This run uses the IHP SG13G2 PDK with a modified .lib file. The gates' delay, capacitance and power values were changed, so the results differ from those of the original IHP SG13G2. The other PDK files (.lef, .gds, wire RC) are unchanged.

`config.mk`:
```
export PLATFORM = ihp-sg13g2
export DESIGN_NAME = arb_request_mux
export DESIGN_NICKNAME = d
export VERILOG_FILES = /design/src/rtl/arb_request_mux.sv
export SDC_FILE = /design/constraint.sdc
export NUM_CORES = 1
export LEC_CHECK = 0
export BUFFER_PORTS_ARGS = -buffer_cell sg13g2_buf_1
export CORE_UTILIZATION = 33
export DETAILED_ROUTE_END_ITERATION = 10
export LIB_FILES = /design/modified/sg13g2_stdcell_typ_1p20V_25C.lib
export PLACE_DENSITY = 0.75
export SKIP_LAST_GASP = 1
export SLEW_MARGIN = 10
export SYNTH_ARGS = -nofsm -noshare
export SYNTH_HDL_FRONTEND = slang
export SYNTH_SLANG_ARGS = --single-unit
```
`constraint.sdc`:
```
create_clock -name clk_i -period 1 [get_ports clk_i]
set_clock_uncertainty 0.05 [all_clocks]
set_input_delay 0.05 -clock clk_i [delete_from_list [all_inputs] [get_ports clk_i]]
set_output_delay 0.05 -clock clk_i [all_outputs]
set_load 0.05 [all_outputs]
```
`src/rtl/arb_request_mux.sv`:
```
// ============================================================================
// Module : arb_request_mux
// Brief  : Registered N:1 request mux around a round-robin arbiter; one slot.
// Rev    : 1.0 - initial release
// ============================================================================
`default_nettype none

module arb_request_mux #(
  parameter  int NUM_REQ    = 4,
  parameter  int DATA_WIDTH = 32,
  localparam int IDX_W      = $clog2(NUM_REQ)
) (
  input  logic                          clk_i,
  input  logic                          rst_ni,
  input  logic [NUM_REQ-1:0]            req_valid_i,
  input  logic [NUM_REQ*DATA_WIDTH-1:0] req_data_i,
  output logic [NUM_REQ-1:0]            req_ready_o,
  output logic [NUM_REQ-1:0]            arb_req_o,
  output logic                          arb_allow_o,
  input  logic [NUM_REQ-1:0]            arb_gnt_i,
  output logic                          out_valid_o,
  output logic [DATA_WIDTH-1:0]         out_data_o,
  output logic [IDX_W-1:0]              out_index_o,
  input  logic                          out_ready_i,
  output logic                          grant_err_o
);

  typedef enum logic [0:0] {
    EMPTY = 1'b0,
    FULL  = 1'b1
  } slot_state_e;

  slot_state_e             r_state;
  slot_state_e             w_state_next;
  logic [DATA_WIDTH-1:0]   r_data;
  logic [IDX_W-1:0]        r_index;
  logic                    r_grant_err;

  logic                    w_slot_free;
  logic [NUM_REQ-1:0]      w_eff_gnt;
  logic                    w_gnt_any;
  logic                    w_gnt_multi;
  logic                    w_illegal;
  logic                    w_accept;
  logic [IDX_W-1:0]        w_gnt_idx;
  logic [DATA_WIDTH-1:0]   w_gnt_data;

  assign w_slot_free = (r_state == EMPTY) | out_ready_i;
  assign arb_allow_o = w_slot_free;
  assign arb_req_o   = req_valid_i;

  // x & (x-1) clears the lowest set bit; nonzero remainder means >1 bit set.
  assign w_eff_gnt   = arb_gnt_i & req_valid_i;
  assign w_gnt_any   = |arb_gnt_i;
  assign w_gnt_multi = |(arb_gnt_i & (arb_gnt_i - NUM_REQ'(1)));
  assign w_illegal   = w_gnt_multi | (arb_gnt_i != w_eff_gnt) | (w_gnt_any & ~w_slot_free);
  assign w_accept    = w_slot_free & w_gnt_any & ~w_illegal;

  // Grant is one-hot whenever it is used, so an OR-reduction mux suffices.
  always_comb begin
    w_gnt_idx  = '0;
    w_gnt_data = '0;
    for (int k = 0; k < NUM_REQ; k++) begin
      if (w_eff_gnt[k]) begin
        w_gnt_idx = IDX_W'(k);
      end
      w_gnt_data = w_gnt_data |
                   (req_data_i[k*DATA_WIDTH +: DATA_WIDTH] & {DATA_WIDTH{w_eff_gnt[k]}});
    end
  end

  always_comb begin
    w_state_next = r_state;
    req_ready_o  = '0;
    if (w_accept && rst_ni) begin
      req_ready_o = w_eff_gnt;
    end
    case (r_state)
      EMPTY:   if (w_accept) w_state_next = FULL;
      FULL:    if (!w_accept && out_ready_i) w_state_next = EMPTY;
      default: w_state_next = EMPTY;
    endcase
  end

  always_ff @(posedge clk_i) begin
    if (!rst_ni) begin
      r_state     <= EMPTY;
      r_data      <= '0;
      r_index     <= '0;
      r_grant_err <= 1'b0;
    end else begin
      r_state     <= w_state_next;
      r_grant_err <= w_illegal;
      if (w_accept) begin
        r_data  <= w_gnt_data;
        r_index <= w_gnt_idx;
      end
    end
  end

  assign out_valid_o = (r_state == FULL);
  assign out_data_o  = r_data;
  assign out_index_o = r_index;
  assign grant_err_o = r_grant_err;

endmodule

`default_nettype wire
```
`ihp-sg13g2_excerpts/config.mk`:
```
# Some lines of ihp-sg13g2/config.mk
# The design's config.mk overrides what is set with ?=.
export DONT_USE_CELLS += \
sg13g2_lgcp_1 \
sg13g2_sighold \
sg13g2_slgcp_1 \
sg13g2_dfrbp_2
export MIN_ROUTING_LAYER    ?= Metal2
export MAX_ROUTING_LAYER    ?= Metal5
```
`ihp-sg13g2_excerpts/tech.lef`:
```
# Some lines of ihp-sg13g2/lef/sg13g2_tech.lef
LAYER Metal2
  TYPE ROUTING ;
  DIRECTION VERTICAL ;
  PITCH 0.48 ;
  WIDTH 0.20 ;
END Metal2
LAYER Metal3
  TYPE ROUTING ;
  DIRECTION HORIZONTAL ;
  PITCH 0.42 ;
  WIDTH 0.20 ;
END Metal3
LAYER Metal4
  TYPE ROUTING ;
  DIRECTION VERTICAL ;
  PITCH 0.48 ;
  WIDTH 0.20 ;
END Metal4
LAYER Metal5
  TYPE ROUTING ;
  DIRECTION HORIZONTAL ;
  PITCH 0.42 ;
  WIDTH 0.20 ;
END Metal5
# Some lines of ihp-sg13g2/lef/sg13g2_stdcell.lef
SITE CoreSite
  CLASS CORE ;
  SIZE 0.48 BY 3.78 ;
END CoreSite
```
`ihp-sg13g2_excerpts/setRC.tcl`:
```
# Some lines of ihp-sg13g2/setRC.tcl
# kohm/um and pF/um, for estimates until the routed wires are extracted.
set_layer_rc -layer Metal2 -resistance 2.53519E-03 -capacitance 1.69121E-04
set_layer_rc -layer Metal3 -resistance 1.54329E-03 -capacitance 1.82832E-04
set_layer_rc -layer Metal4 -resistance 6.31424E-04 -capacitance 1.66454E-04
set_layer_rc -layer Metal5 -resistance 6.84051E-04 -capacitance 8.57431E-05
set_wire_rc -signal -resistance 2.07259E-03 -capacitance 1.73072E-04
set_wire_rc -clock -resistance 2.48603E-03 -capacitance 1.44812E-04
```
`ihp-sg13g2_excerpts/modified/cells.lib`:
```
/* Modified .lib (not the original IHP SG13G2 values) */
/* Excerpt of the modified library that the flow read. It holds, for a selection of cell families,
   the type with the most instances after synthesis (run 1). It also covers part of the worst setup
   path after layout (run 1). Some of that path's arcs have their delay table, with only the index
   points near the path's slews and loads. Of an arc's conditions, only those that set its delay on
   the path are kept. The other tables are samples, cut to their first index points. Everything else
   is left out. */
/* /design/modified/sg13g2_stdcell_typ_1p20V_25C.lib (modified) */
library (sg13g2_stdcell_typ_1p20V_25C) {
  delay_model : table_lookup;
  capacitive_load_unit (1,pf);
  leakage_power_unit : "1pW";
  time_unit : "1ns";
  voltage_unit : "1V";
  nom_voltage : 1.2;
  power_lut_template (POWER_7x7ds1) {
    variable_1 : input_transition_time;
    variable_2 : total_output_net_capacitance;
  }
  lu_table_template (TIMING_DELAY_7x7ds1) {
    variable_1 : input_net_transition;
    variable_2 : total_output_net_capacitance;
  }
  power_lut_template (passive_POWER_7x1ds1) {
    variable_1 : input_transition_time;
  }
  cell (sg13g2_a221oi_1) {
    area : 14.5152;
    pin (Y) {
      direction : "output";
      function : "!((A1*A2)+(B1*B2)+C1)";
      timing () {
        related_pin : "C1";
        timing_sense : negative_unate;
        timing_type : combinational;
        when : "(!A1 * !A2 * B1 * !B2)";
        cell_rise (TIMING_DELAY_7x7ds1) {
          index_1 ("0.0186, 0.0966, 0.174");
          index_2 ("0.001, 0.0234, 0.039");
          values ( \
            "0.0547519, 0.205097, 0.307527", \
            "0.0803101, 0.234162, 0.337041", \
            "0.0983628, 0.263022, 0.365797" \
          );
        }
      }
    }
    pin (A1) {
      direction : "input";
      capacitance : 0.00308521;
    }
    pin (A2) {
      direction : "input";
      capacitance : 0.00312257;
    }
    pin (B1) {
      direction : "input";
      capacitance : 0.00304151;
    }
    pin (B2) {
      direction : "input";
      capacitance : 0.00314141;
    }
    pin (C1) {
      direction : "input";
      capacitance : 0.00297014;
    }
  }
  cell (sg13g2_a22oi_1) {
    area : 10.8486;
    cell_leakage_power : 111.092;
    pin (Y) {
      direction : "output";
      function : "!((A1*A2)+(B1*B2))";
      internal_power () {
        related_pin : "B2";
        rise_power (POWER_7x7ds1) {
          index_1 ("0.0186, 0.0966");
          index_2 ("0.001, 0.0234");
          values ( \
            "0.00245076, 0.00268218", \
            "0.00219997, 0.00246803" \
          );
        }
      }
    }
    pin (A1) {
      direction : "input";
      capacitance : 0.00322775;
    }
    pin (A2) {
      direction : "input";
      capacitance : 0.00321952;
    }
    pin (B1) {
      direction : "input";
      capacitance : 0.00315938;
    }
    pin (B2) {
      direction : "input";
      capacitance : 0.00313601;
    }
  }
  cell (sg13g2_and3_1) {
    area : 12.7008;
    cell_leakage_power : 186.261;
    pin (X) {
      direction : "output";
      function : "(A*B*C)";
      timing () {
        related_pin : "B";
        timing_sense : positive_unate;
        timing_type : combinational;
        cell_rise (TIMING_DELAY_7x7ds1) {
          index_1 ("0.0186, 0.0966, 0.174");
          index_2 ("0.001, 0.0234");
          values ( \
            "0.061445, 0.108235", \
            "0.0804642, 0.127701", \
            "0.0945847, 0.142854" \
          );
        }
      }
      internal_power () {
        related_pin : "C";
        rise_power (POWER_7x7ds1) {
          index_1 ("0.0186, 0.0966, 0.174");
          index_2 ("0.001, 0.0234");
          values ( \
            "0.00888914, 0.00920709", \
            "0.0086968, 0.00901648", \
            "0.00866303, 0.00889742" \
          );
        }
      }
    }
    pin (A) {
      direction : "input";
      capacitance : 0.00253572;
    }
    pin (B) {
      direction : "input";
      capacitance : 0.00251441;
    }
    pin (C) {
      direction : "input";
      capacitance : 0.00252248;
    }
  }
  cell (sg13g2_buf_1) {
    area : 7.2576;
    cell_leakage_power : 140.103;
    pin (X) {
      direction : "output";
      function : "A";
      timing () {
        related_pin : "A";
        timing_sense : positive_unate;
        timing_type : combinational;
        cell_rise (TIMING_DELAY_7x7ds1) {
          index_1 ("0.0186, 0.0966, 0.174");
          index_2 ("0.001, 0.0234, 0.039");
          values ( \
            "0.0332996, 0.0772611, 0.106457", \
            "0.0555928, 0.0999828, 0.129226", \
            "0.069538, 0.114422, 0.14361" \
          );
        }
      }
    }
    pin (A) {
      direction : "input";
      capacitance : 0.00203705;
    }
  }
  cell (sg13g2_dfrbpq_1) {
    area : 48.9888;
    cell_leakage_power : 745.353;
    pin (Q) {
      direction : "output";
      function : "IQ";
      timing () {
        related_pin : "CLK";
        timing_sense : non_unate;
        timing_type : rising_edge;
        cell_fall (TIMING_DELAY_7x7ds1) {
          index_1 ("0.0186, 0.0966, 0.174");
          index_2 ("0.001, 0.0234");
          values ( \
            "0.117257, 0.15893", \
            "0.145839, 0.187608", \
            "0.165055, 0.206801" \
          );
        }
      }
    }
    pin (CLK) {
      direction : "input";
      capacitance : 0.00232653;
      internal_power () {
        rise_power (passive_POWER_7x1ds1) {
          index_1 ("0.0186, 0.0966");
          values ( \
            "0.00806416, 0.00778216" \
          );
        }
      }
    }
    pin (D) {
      direction : "input";
      capacitance : 0.00119248;
    }
    pin (RESET_B) {
      direction : "input";
      capacitance : 0.00427279;
    }
    ff (IQ,IQN) {
      clear : "RESET_B'";
      clocked_on : "CLK";
      next_state : "D";
    }
  }
  cell (sg13g2_inv_1) {
    area : 5.4432;
    cell_leakage_power : 45.3623;
    pin (Y) {
      direction : "output";
      function : "!(A)";
      timing () {
        related_pin : "A";
        timing_sense : negative_unate;
        timing_type : combinational;
        cell_fall (TIMING_DELAY_7x7ds1) {
          index_1 ("0.0186, 0.0966");
          index_2 ("0.001, 0.0234, 0.039");
          values ( \
            "0.0143163, 0.0519467, 0.0767578", \
            "0.0285726, 0.084852, 0.111947" \
          );
        }
      }
    }
    pin (A) {
      direction : "input";
      capacitance : 0.00275275;
    }
  }
  cell (sg13g2_nand2b_1) {
    area : 9.072;
    pin (Y) {
      direction : "output";
      function : "!(!A_N*B)";
      timing () {
        related_pin : "B";
        timing_sense : negative_unate;
        timing_type : combinational;
        cell_rise (TIMING_DELAY_7x7ds1) {
          index_1 ("0.0186, 0.0966");
          index_2 ("0.001, 0.0234");
          values ( \
            "0.0183097, 0.063341", \
            "0.0366374, 0.0936796" \
          );
        }
      }
    }
    pin (A_N) {
      direction : "input";
      capacitance : 0.00213007;
    }
    pin (B) {
      direction : "input";
      capacitance : 0.0028741;
    }
  }
  cell (sg13g2_nand3_1) {
    area : 9.072;
    cell_leakage_power : 86.313;
    pin (Y) {
      direction : "output";
      function : "!(A*B*C)";
    }
    pin (A) {
      direction : "input";
      capacitance : 0.00273578;
    }
    pin (B) {
      direction : "input";
      capacitance : 0.00285902;
    }
    pin (C) {
      direction : "input";
      capacitance : 0.00283021;
    }
  }
  cell (sg13g2_nor2b_1) {
    area : 9.072;
    cell_leakage_power : 183.664;
    pin (Y) {
      direction : "output";
      function : "!(A+!B_N)";
      timing () {
        related_pin : "A";
        timing_sense : negative_unate;
        timing_type : combinational;
        cell_rise (TIMING_DELAY_7x7ds1) {
          index_1 ("0.0186, 0.0966");
          index_2 ("0.001, 0.0234, 0.039");
          values ( \
            "0.0317898, 0.151279, 0.23243", \
            "0.0524287, 0.183024, 0.264279" \
          );
        }
      }
    }
    pin (A) {
      direction : "input";
      capacitance : 0.0026896;
    }
    pin (B_N) {
      direction : "input";
      capacitance : 0.00208466;
    }
  }
  cell (sg13g2_o21ai_1) {
    area : 9.072;
    cell_leakage_power : 146.902;
    pin (Y) {
      direction : "output";
      function : "!((A1+A2)*B1)";
      timing () {
        related_pin : "A1";
        timing_sense : negative_unate;
        timing_type : combinational;
        cell_rise (TIMING_DELAY_7x7ds1) {
          index_1 ("0.0186, 0.0966");
          index_2 ("0.001, 0.0234, 0.039");
          values ( \
            "0.0481259, 0.161011, 0.238308", \
            "0.0686508, 0.184343, 0.261844" \
          );
        }
      }
    }
    pin (A1) {
      direction : "input";
      capacitance : 0.00360756;
    }
    pin (A2) {
      direction : "input";
      capacitance : 0.00357444;
    }
    pin (B1) {
      direction : "input";
      capacitance : 0.0034343;
    }
  }
  cell (sg13g2_or2_1) {
    area : 9.072;
    cell_leakage_power : 168.896;
    pin (X) {
      direction : "output";
      function : "(A+B)";
      timing () {
        related_pin : "B";
        timing_sense : positive_unate;
        timing_type : combinational;
        cell_rise (TIMING_DELAY_7x7ds1) {
          index_1 ("0.0186, 0.0966, 0.174");
          index_2 ("0.001, 0.0234, 0.039");
          values ( \
            "0.0427964, 0.0966091, 0.132136", \
            "0.070819, 0.125203, 0.16085", \
            "0.0883903, 0.143466, 0.17898" \
          );
        }
      }
    }
    pin (A) {
      direction : "input";
      capacitance : 0.0017775;
    }
    pin (B) {
      direction : "input";
      capacitance : 0.00165393;
    }
  }
  cell (sg13g2_tiehi) {
    area : 7.2576;
    cell_leakage_power : 47.0335;
    pin (L_HI) {
      direction : "output";
      function : "1";
    }
  }
}
```
The following results are with the modified .lib, not the original.
== Cells and area after synthesis (run 1), for the excerpt's cell types ==
{| class="wikitable"
|+ Instances and area
! library cell !! number !! area of all instances (sq um)
|-
| a22oi_1 || 65 || 705.2
|-
| dfrbpq_1 || 36 || 1763.6
|-
| nand3_1 || 35 || 317.5
|-
| or2_1 || 35 || 317.5
|-
| and3_1 || 34 || 431.8
|-
| buf_1 || 24 || 174.2
|-
| nor2b_1 || 4 || 36.3
|-
| nand2b_1 || 3 || 27.2
|-
| inv_1 || 3 || 16.3
|-
| o21ai_1 || 2 || 18.1
|-
| a221oi_1 || 1 || 14.5
|-
| tiehi || 1 || 7.3
|-
| types not in the excerpt (11) || 24 || 270.3
|-
| total || 267 || 4099.9
|}

== Cell delays on the worst setup path of the routed design (run 1) ==
Loads are pin plus wire capacitance. Wire resistance can move a delay away from a plain table lookup.

* Path type: register to register
* Launch clock arrival: 0.1367 ns

{| class="wikitable"
|+ Arcs
! library cell !! timing arc !! edge in and out !! wire delay to the input (ns) !! slew at the input (ns) !! fanout !! load (pF) !! arc delay (ns)
|-
| dfrbpq_1 || CLK to Q || rise to fall || 0.0000 || 0.0244 || 2 || 0.0108 || 0.1375
|-
| nand2b_1 || B to Y || fall to rise || 0.0002 || 0.0317 || 4 || 0.0178 || 0.0566
|-
| inv_1 || A to Y || rise to fall || 0.0002 || 0.0597 || 3 || 0.0117 || 0.0445
|-
| a221oi_1 || C1 to Y || fall to rise || 0.0000 || 0.0352 || 2 || 0.0059 || 0.0932
|-
| buf_1 || A to X || rise to rise || 0.0000 || 0.1264 || 1 || 0.0067 || 0.0722
|-
| buf_1 || A to X || rise to rise || 0.0001 || 0.0265 || 8 || 0.0317 || 0.0948
|-
| buf_1 || A to X || rise to rise || 0.0006 || 0.0903 || 8 || 0.0270 || 0.1047
|-
| or2_1 || B to X || rise to rise || 0.0003 || 0.0778 || 1 || 0.0040 || 0.0714
|-
| and3_1 || B to X || rise to rise || 0.0000 || 0.0232 || 1 || 0.0027 || 0.0660
|}

* Arrival: 0.8791 ns
* Required time: 1.0023 ns
* Slack: 0.1232 ns

The following results are with the modified .lib, not the original.
==> results, run 1 <==
- The flow ran to the end, and the final reports show no timing, DRC or antenna violations.
- In this run the power spent charging and discharging nets is 0.000820 W.
- The cell count after synthesis came out at 267.
- After the first detailed-routing iteration, the DRC count stood at approximately 140.
- The post-route core utilization is 0.492.
- The clock insertion delay at the later pin of the skew report is 0.14 ns.
- Among all stages on the critical path, the largest delay is contributed by sg13g2_dfrbpq_1.
- With fillers left out, the area of the finished cells amounts to 5970 um^2.
- The number of clock buffers added by TritonCTS is 9.
- The first global-routing pass estimated 19,600 um of wire.
- The switching share of power is 0.294.
- Detailed routing placed a total of 339 um of wire on Metal4.
- Of the total power, combinational logic draws 0.244.
- During tapcell insertion the tool placed 0 well taps.
- The cell area after placement is 5780 um^2.
- The floorplan step defined a core boundary enclosing 12,200 um^2.
- The cell-internal power is 0.00197 W.
- Once placement completed, the tool counted placed cells totaling 492.
- After detailed routing, the Metal3 layer carries 5720 um of wire.
- After clock tree synthesis, the repair step resized 0 gates.
- The most common cell after layout, fill and taps aside is sg13g2_buf_1.
- The clock passes through at most 2 buffers.
- The sum of internal, switching and leakage power is 0.00279 W.
- After detailed routing, the number of remaining DRC violations is 0.
- Across the run, the number of max-cap violations was 0.
- The number of global-route vias before repair is approximately 2.8k.
- The flip-flop and latch count after synthesis is 36.
- Clock-pin slew was measured on the worst setup and hold paths at 0.03 ns.
- The number of pins with negative max-slew slack in the final report is 0.
- Dividing the detail-routed wire length by the instance count gives 25.9 um.
- The count of placed standard cells in the final layout, fillers left out is 507.
- The die is 146 um tall.
- The clock tree from TritonCTS is done.
- The tree is rooted in a sg13g2_buf_4.
- The detail route stage leaves a number of antenna-violating nets equal to 0.
- The number of antenna violations at the first check in global routing was 0.
- The critical path in this run is classified as reg -> reg.
- The mapped netlist covers 4100 um^2.
- The count of inserted antenna diode cells is 0.
- The growth of design area from synthesis to finish is 45.6%.
- The effective utilization at floorplan is 0.338.
- The part of the Yosys area used for sequential elements is 0.430.
- The analysis attributes to cell leakage a power of 364 nW.
- The share of cells above drive strength 1 is 0.0572.
- For this design the top-level I/O count stands at ~180.
- The final hold violation count was 0.
- The die covers between 20,000 and 25,000 um^2.
- The capturing element type of the critical path is a flop.
- After global routing the overflow that remains totals 0.
- The number of library cell types mapped by synthesis is 23.
- The total number of vias is about 2.8k.
- The final layout contains 644 nets.
- The number of buffers and inverters on the critical path is 4.
- The sequential share of power is 0.554.
- For this block, the routed nets add up to about 13,000 um of wire.
- In this run the number of H-tree levels came out at 3.
- Across every metal layer, demand over resource in global routing totals 0.0816.
- The final worst hold slack is between 0.07 and 0.08 ns.
- The routed length on Metal2 is a little over 7000 um.
- Setup violations remaining at the end of the flow were counted as 0.
- The number of max-fanout violations in the final report was 0.
- The kind of cell adding the most delay to the critical path is buffers and inverters.
- The cell that appears most often on the critical path is sg13g2_buf_1.
- The top cell types in the final layout, fill and taps aside, are 209 x sg13g2_buf_1, 65 x sg13g2_a22oi_1, 36 x sg13g2_dfrbpq_1, 36 x sg13g2_tiehi.
- The detail-routed via count per cell is 5.43.
- After floorplanning, the core was divided into 29 placement rows.
- The placed wire-length estimate after detailed placement is 11,200 um.
- The critical path goes through nand2b_1 -> inv_1 -> a221oi_1 -> buf_1 -> buf_1 -> buf_1 -> or2_1 -> and3_1.
- The total power per unit cell area is about 470 nW/um^2.
- A synthesized cell averages roughly 15 um^2.
- In the finished design, the share of the clock period the worst path needs comes to 0.877.
- For this run, the number of Yosys warnings is 1.
- The number of clock sinks is 36.
- The number of buffer cells added on primary ports is 183.
- Entering global routing, the biggest net connects 9 pins.
- For this run, the detailed router's first-pass iteration total came to 4.
- The worst path in the final design needs a cycle of 0.877 ns, including I/O delays and setup.
- The arrival time reported for the critical path endpoint is 0.88 ns.
- The placer congestion estimate is about 0.6.
- Of the total power, the clock network draws 0.201.
- The worst min-delay path class is in -> reg.
- The largest vdd supply drop is about 4900 uV.
- The floorplan step set the die width to 146 um.
- Setup repair after global routing left no endpoint under its margin.
- Of all nets on the critical path, the largest fanout is 8.
- The max-slew headroom at the worst pin is 0.935.
- At the worst endpoint, the required time is 1.00 ns.
- Timing would allow up to roughly 1100 MHz.
- The nature of the critical path startpoint is a flop.
- The transition at the pin with the smallest max-transition slack is 0.164 ns.
- For this run, the slowest stage of the critical path takes between 0.1 and 0.15 ns.
layer usage:
metal   up-vias  share of wire  GRT usage
Metal1     1460              -          -
Metal4        0          0.026    0.00108
Metal3       77           0.44      0.127
Metal2     1214           0.54      0.208
Metal5        -              0          0
registers in the layout, summed over array words and instances (netlist names):
signal,flops
out_valid_o,1
grant_err_o,1
out_index_o,2
out_data_o,32
logic make-up after synthesis:
kind of cell / synth area share
and+or+nand+nor: 0.307
buffers and inverters: 0.0761
AOI/OAI and AO/OA: 0.185
DFF: 0.430
other: 0.00177
worst register-to-register path, delay by kind of cell, from the launching register on:
family / cells / stage delay [ns]
flip-flops: 1 / 0.14
buffers and inverters: 4 / 0.31
AO/OA/AOI/OAI: 1 / 0.09
AND/OR/NAND/NOR: 3 / 0.20
path summary, 6_finish.rpt:
check | slack, ns | end | startpoint | cells past startpoint
worst min-delay path | 0.07 | out_data_o[22] | req_data_i[54] | 4
worst max-delay path | 0.12 | out_data_o[16] | out_valid_o | 8
worst min register to register | 0.23 | out_data_o[18] | out_data_o[18] | 2
worst max register to register | 0.12 | out_data_o[16] | out_valid_o | 8
synth_stat cells (all sizes together):
| master | count | area, um^2 |
|---|---|---|
| and3 | 34 | 432 |
| nor2b | 4 | 36.3 |
| a21o | 1 | 12.7 |
| buf | 32 | 296 |
| nor3 | 1 | 16.3 |
| o21ai | 2 | 18.1 |
| a22oi | 65 | 705 |
| or2 | 35 | 318 |
| or3 | 1 | 12.7 |
| nand2 | 5 | 39.9 |
| dfrbpq | 36 | 1760 |
| and2 | 4 | 36.3 |
| inv | 3 | 16.3 |
| nor2 | 3 | 21.8 |
| nand3 | 35 | 318 |
| tiehi | 1 | 7.26 |
| nand2b | 3 | 27.2 |
| a221oi | 1 | 14.5 |
| a21oi | 1 | 9.07 |
cell type report:
| cell class | count | area, um^2 |
|---|---|---|
| sequential | 36 | 1760 |
| tie | 36 | 261 |
| clock buffer | 13 | 167 |
| inverter | 3 | 16.3 |
| multi-input combinational | 195 | 2020 |
| fill | 765 | 6180 |
| timing repair buffer | 224 | 1750 |
per-stage QoR:
step,worst slack (ns),setup TNS [ns]
floorplan,-0.0970,-0.387
finish,0.123,0
detailed placement,-0.0201,-0.0333
global route,0.0304,0
CTS,0.0801,0
global placement,0.0230,0
what timing repair did:
action | in CTS | in global routing
hold buffers | 1 | 0
endpoints found under the setup margin | 0 | 2
hold endpoints to repair | 1 | 0
setup buffers | 0 | 1
power by group through the flow:
stage	logic (W)	clock network, W	registers (W)
after floorplan	0.000275	0	0.00173
after global placement	0.000661	0	0.00156
after detailed placement	0.000677	0	0.00156
after CTS	0.000683	0.000594	0.00155
after global routing	0.000752	0.000661	0.00155
final	0.000682	0.000562	0.00155
Note: power is estimated with default switching activity, not from simulation.
==> run 2: changes to the inputs <==
--- a/config.mk
+++ b/config.mk
@@ -8,6 +8,7 @@
 export BUFFER_PORTS_ARGS = -buffer_cell sg13g2_buf_1
 export CORE_UTILIZATION = 33
 export DETAILED_ROUTE_END_ITERATION = 10
+export GPL_TIMING_DRIVEN = 0
 export LIB_FILES = /design/modified/sg13g2_stdcell_typ_1p20V_25C.lib
 export PLACE_DENSITY = 0.75
 export SKIP_LAST_GASP = 1
The following results are with the modified .lib, not the original.
==> results, run 2 (synthesized netlist as in run 1, its figures left out) <==
- The area growth from synthesis to layout is 49.4%.
- The total congestion overflow is 0 (unchanged).
- The number of buffers on the longest clock path was 2 (unchanged).
- The DRC violation count after routing is 0 (unchanged).
- The wire length of the first global-routing pass is 22,400 um (+14%).
- The top cell types in the final layout, fill and taps aside, are 223 x sg13g2_buf_1, 65 x sg13g2_a22oi_1, 36 x sg13g2_tiehi.
- The worst flop-to-flop path endpoint is out_data_o[2].
- The overall die height is 146 um (unchanged).
- The final net count is 661 (+2.6%).
- The global router's overall resource usage is 0.0960 (+0.0144).
- The core area was 12,200 um^2 (unchanged).
- The required time at the endpoint of the critical path is 0.90 ns (-0.10 ns).
- The arrival time reported for the critical path endpoint came to 0.84 ns (-0.04 ns).
- The number of max-fanout violations in the final report is 0 (unchanged).
- The max-slew headroom at the worst pin is 0.929 (-0.00570).
- The remaining number of nets flagged by the antenna check after routing is 0 (unchanged).
- The placed wire-length estimate after detailed placement came to 13,400 um (+20%).
- The total detailed-routing wirelength is 15,600 um (+19%).
- The minimum setup slack after placement came to -0.164 ns (-0.144 ns).
- The run finished with clean final reports.
- The worst setup path is of the in -> out kind.
- The buffer type at the clock tree root is sg13g2_buf_4.
- The number of global-route vias before repair is 2,980 (+5.3%).
- The final instance area came to 6130 um^2 (+2.6%).
- The setup-violating endpoint count in the final report was 0 (unchanged).
- The count of maximum capacitance violations was 0 (unchanged).
- The number of pins with negative max-slew slack in the final report came to 0 (unchanged).
- The number of H-tree levels is 3 (unchanged).
- The clock-pin slew on the worst setup and hold paths is 0.02 ns (about the same).
- The placer congestion estimate was 0.596 (+1.3%).
- The effective utilization at floorplan is 0.338 (unchanged).
- The transition at the pin with the smallest max-transition slack is 0.178 ns (+0.0143 ns).
- The beginning of the worst hold path is req_data_i[54].
- The count of inserted antenna diode cells was 0 (unchanged).
- The number of antenna violations at the first check in global routing came to 0 (unchanged).
- The detail-routed via count per cell was 5.65 (+4.2%).
- The final critical-path required period is 0.936 ns (+0.0591 ns).
- The row count is 29 (unchanged).
- The leakage dissipation is 357 nW (-1.7%).
- The worst setup path is launched from an input pin.
- The final hold violation count is 0 (unchanged).
- The library cell used most frequently in the layout, excluding fill and tap cells, is sg13g2_buf_1.
- The clock insertion delay at the later pin of the skew report is 0.13 ns (about the same).
- The share of cells above drive strength 1 is 0.0706 (+0.0134).
- The boundary pin count came to 184 (unchanged).
- The worst-case register-to-register setup slack came to 0.09 ns (-0.03 ns).
- The setup slack of the critical path after layout is 0.0641 ns (-0.0591 ns).
- The startpoint of the worst register-to-register path is out_valid_o.
- The area enclosed by the die boundary was 21,500 um^2 (unchanged).
- The hold path endpoint is out_data_o[22].
- The number of cells in the design after placement came to 507 (+3.0%).
- The number of buffer cells added on primary ports is 182 (-0.55%).
- The final period utilization was 0.936 (+0.0591).
- The total power per unit cell area is 464 nW/um^2 (-0.62%).
- The depth of the worst register-to-register path is 11 (+3).
- The flip-flop count of the largest register, all copies and words added came to 32 (unchanged).
- The number of filler cells placed in the layout is 759 (-0.78%).
- The width of the die came to 146 um (unchanged).
- The maximum fanout along the worst path came to 8 (unchanged).
- The maximum clock frequency was 1070 MHz (-6.3%).
- Setup repair after global routing left no endpoint under its margin.
- In this run the worst hold path is classified as in -> reg.
- The number of tap cells inserted is 0 (unchanged).
- The number of DRC markers after the initial detailed-route iteration is 174 (+29%).
- The capturing element type of the critical path is an output port.
- The area occupied by registers is 1770 um^2 (+0.10%).
- The pin count of the biggest net entering global routing is 9 (unchanged).
- The iteration count of the initial detailed-routing pass is 4 (unchanged).
- The worst hold path depth is 4 (unchanged).
- The number of CTS-inserted buffers is 9 (unchanged).
- The largest vdd supply drop is 7610 uV (+54%).
- The count of placed standard cells in the final layout, fillers left out is 524 (+3.4%).
- The total number of vias is 2,963 (+7.7%).
- The cell area after placement is 5840 um^2 (+1.0%).
- TritonCTS built the clock tree.
- The final routed wire length divided by cell count is 29.8 um (+15%).
- The area occupied by multi-input gates is 2030 um^2 (+0.63%).
- The number of clock sinks came to 36 (unchanged).
[run 2: worst max-delay path by stage]
stage / start / end / slack [ns] / depth (start not counted)
after CTS: out_valid_o / out_data_o[12] / 0.002 / 11
after global placement: arb_gnt_i[3] / req_ready_o[3] / 0.03 / 10
after floorplan: out_valid_o / req_ready_o[0] / -0.1 / 7
after detailed placement: arb_gnt_i[3] / out_data_o[2] / -0.16 / 12
after global routing: out_valid_o / req_ready_o[0] / 0.0008 / 9
final: arb_gnt_i[2] / req_ready_o[0] / 0.06 / 10
[run 2: cell type report]
cell class,instances,area share
inverters,3,0.00296
repair buffers,210,0.260
clock buffers,13,0.0272
tie cells,36,0.0426
flip-flops and latches,36,0.288
plain buffers,31,0.0471
multi-input cells,195,0.332
[run 2: repair_timing]
| action | CTS | global route |
|---|---|---|
| pin swaps | 0 | 2 |
| resized for setup | 10 | 8 |
| hold buffers | 1 | 0 |
| hold endpoints to repair | 1 | 0 |
| setup buffers | 2 | 2 |
| endpoints found under the setup margin | 20 | 32 |
[run 2: critical path: stages]
cell             delay [ns]
sg13g2_buf_1           0.06
sg13g2_nor3_2          0.13
sg13g2_nand2_1         0.05
sg13g2_a221oi_1        0.14
sg13g2_buf_2           0.08
sg13g2_buf_4           0.06
sg13g2_buf_8           0.05
sg13g2_nand2_2         0.05
sg13g2_nor2b_1         0.06
sg13g2_buf_4           0.09
[run 2: through the flow]
stage	hold WS (ns)	TNS, ns	total power [W]	utilization
after floorplan	0.140	-0.387	0.00200	-
after global placement	0.211	0	0.00223	0.467
after detailed placement	0.140	-3.10	0.00227	0.481
after CTS	0.0694	0	0.00286	0.501
after global routing	0.0653	0	0.00300	0.504
final	0.0758	0	0.00284	0.504
[run 2: power by group]
group / total, W / switching, W / internal, W
registers: 0.00155 / 0.0000270 / 0.00152
logic: 0.000730 / 0.000511 / 0.000219
clock network: 0.000565 / 0.000320 / 0.000244
total: 0.00284 / 0.000859 / 0.00199
[run 2: routing by layer]
layer	vias to the layer above	routed length, um	track usage
Metal2	1359	8480	0.247
Metal1	1495	-	-
Metal3	109	6680	0.148
Metal5	-	0	0
Metal4	0	450	0.00108
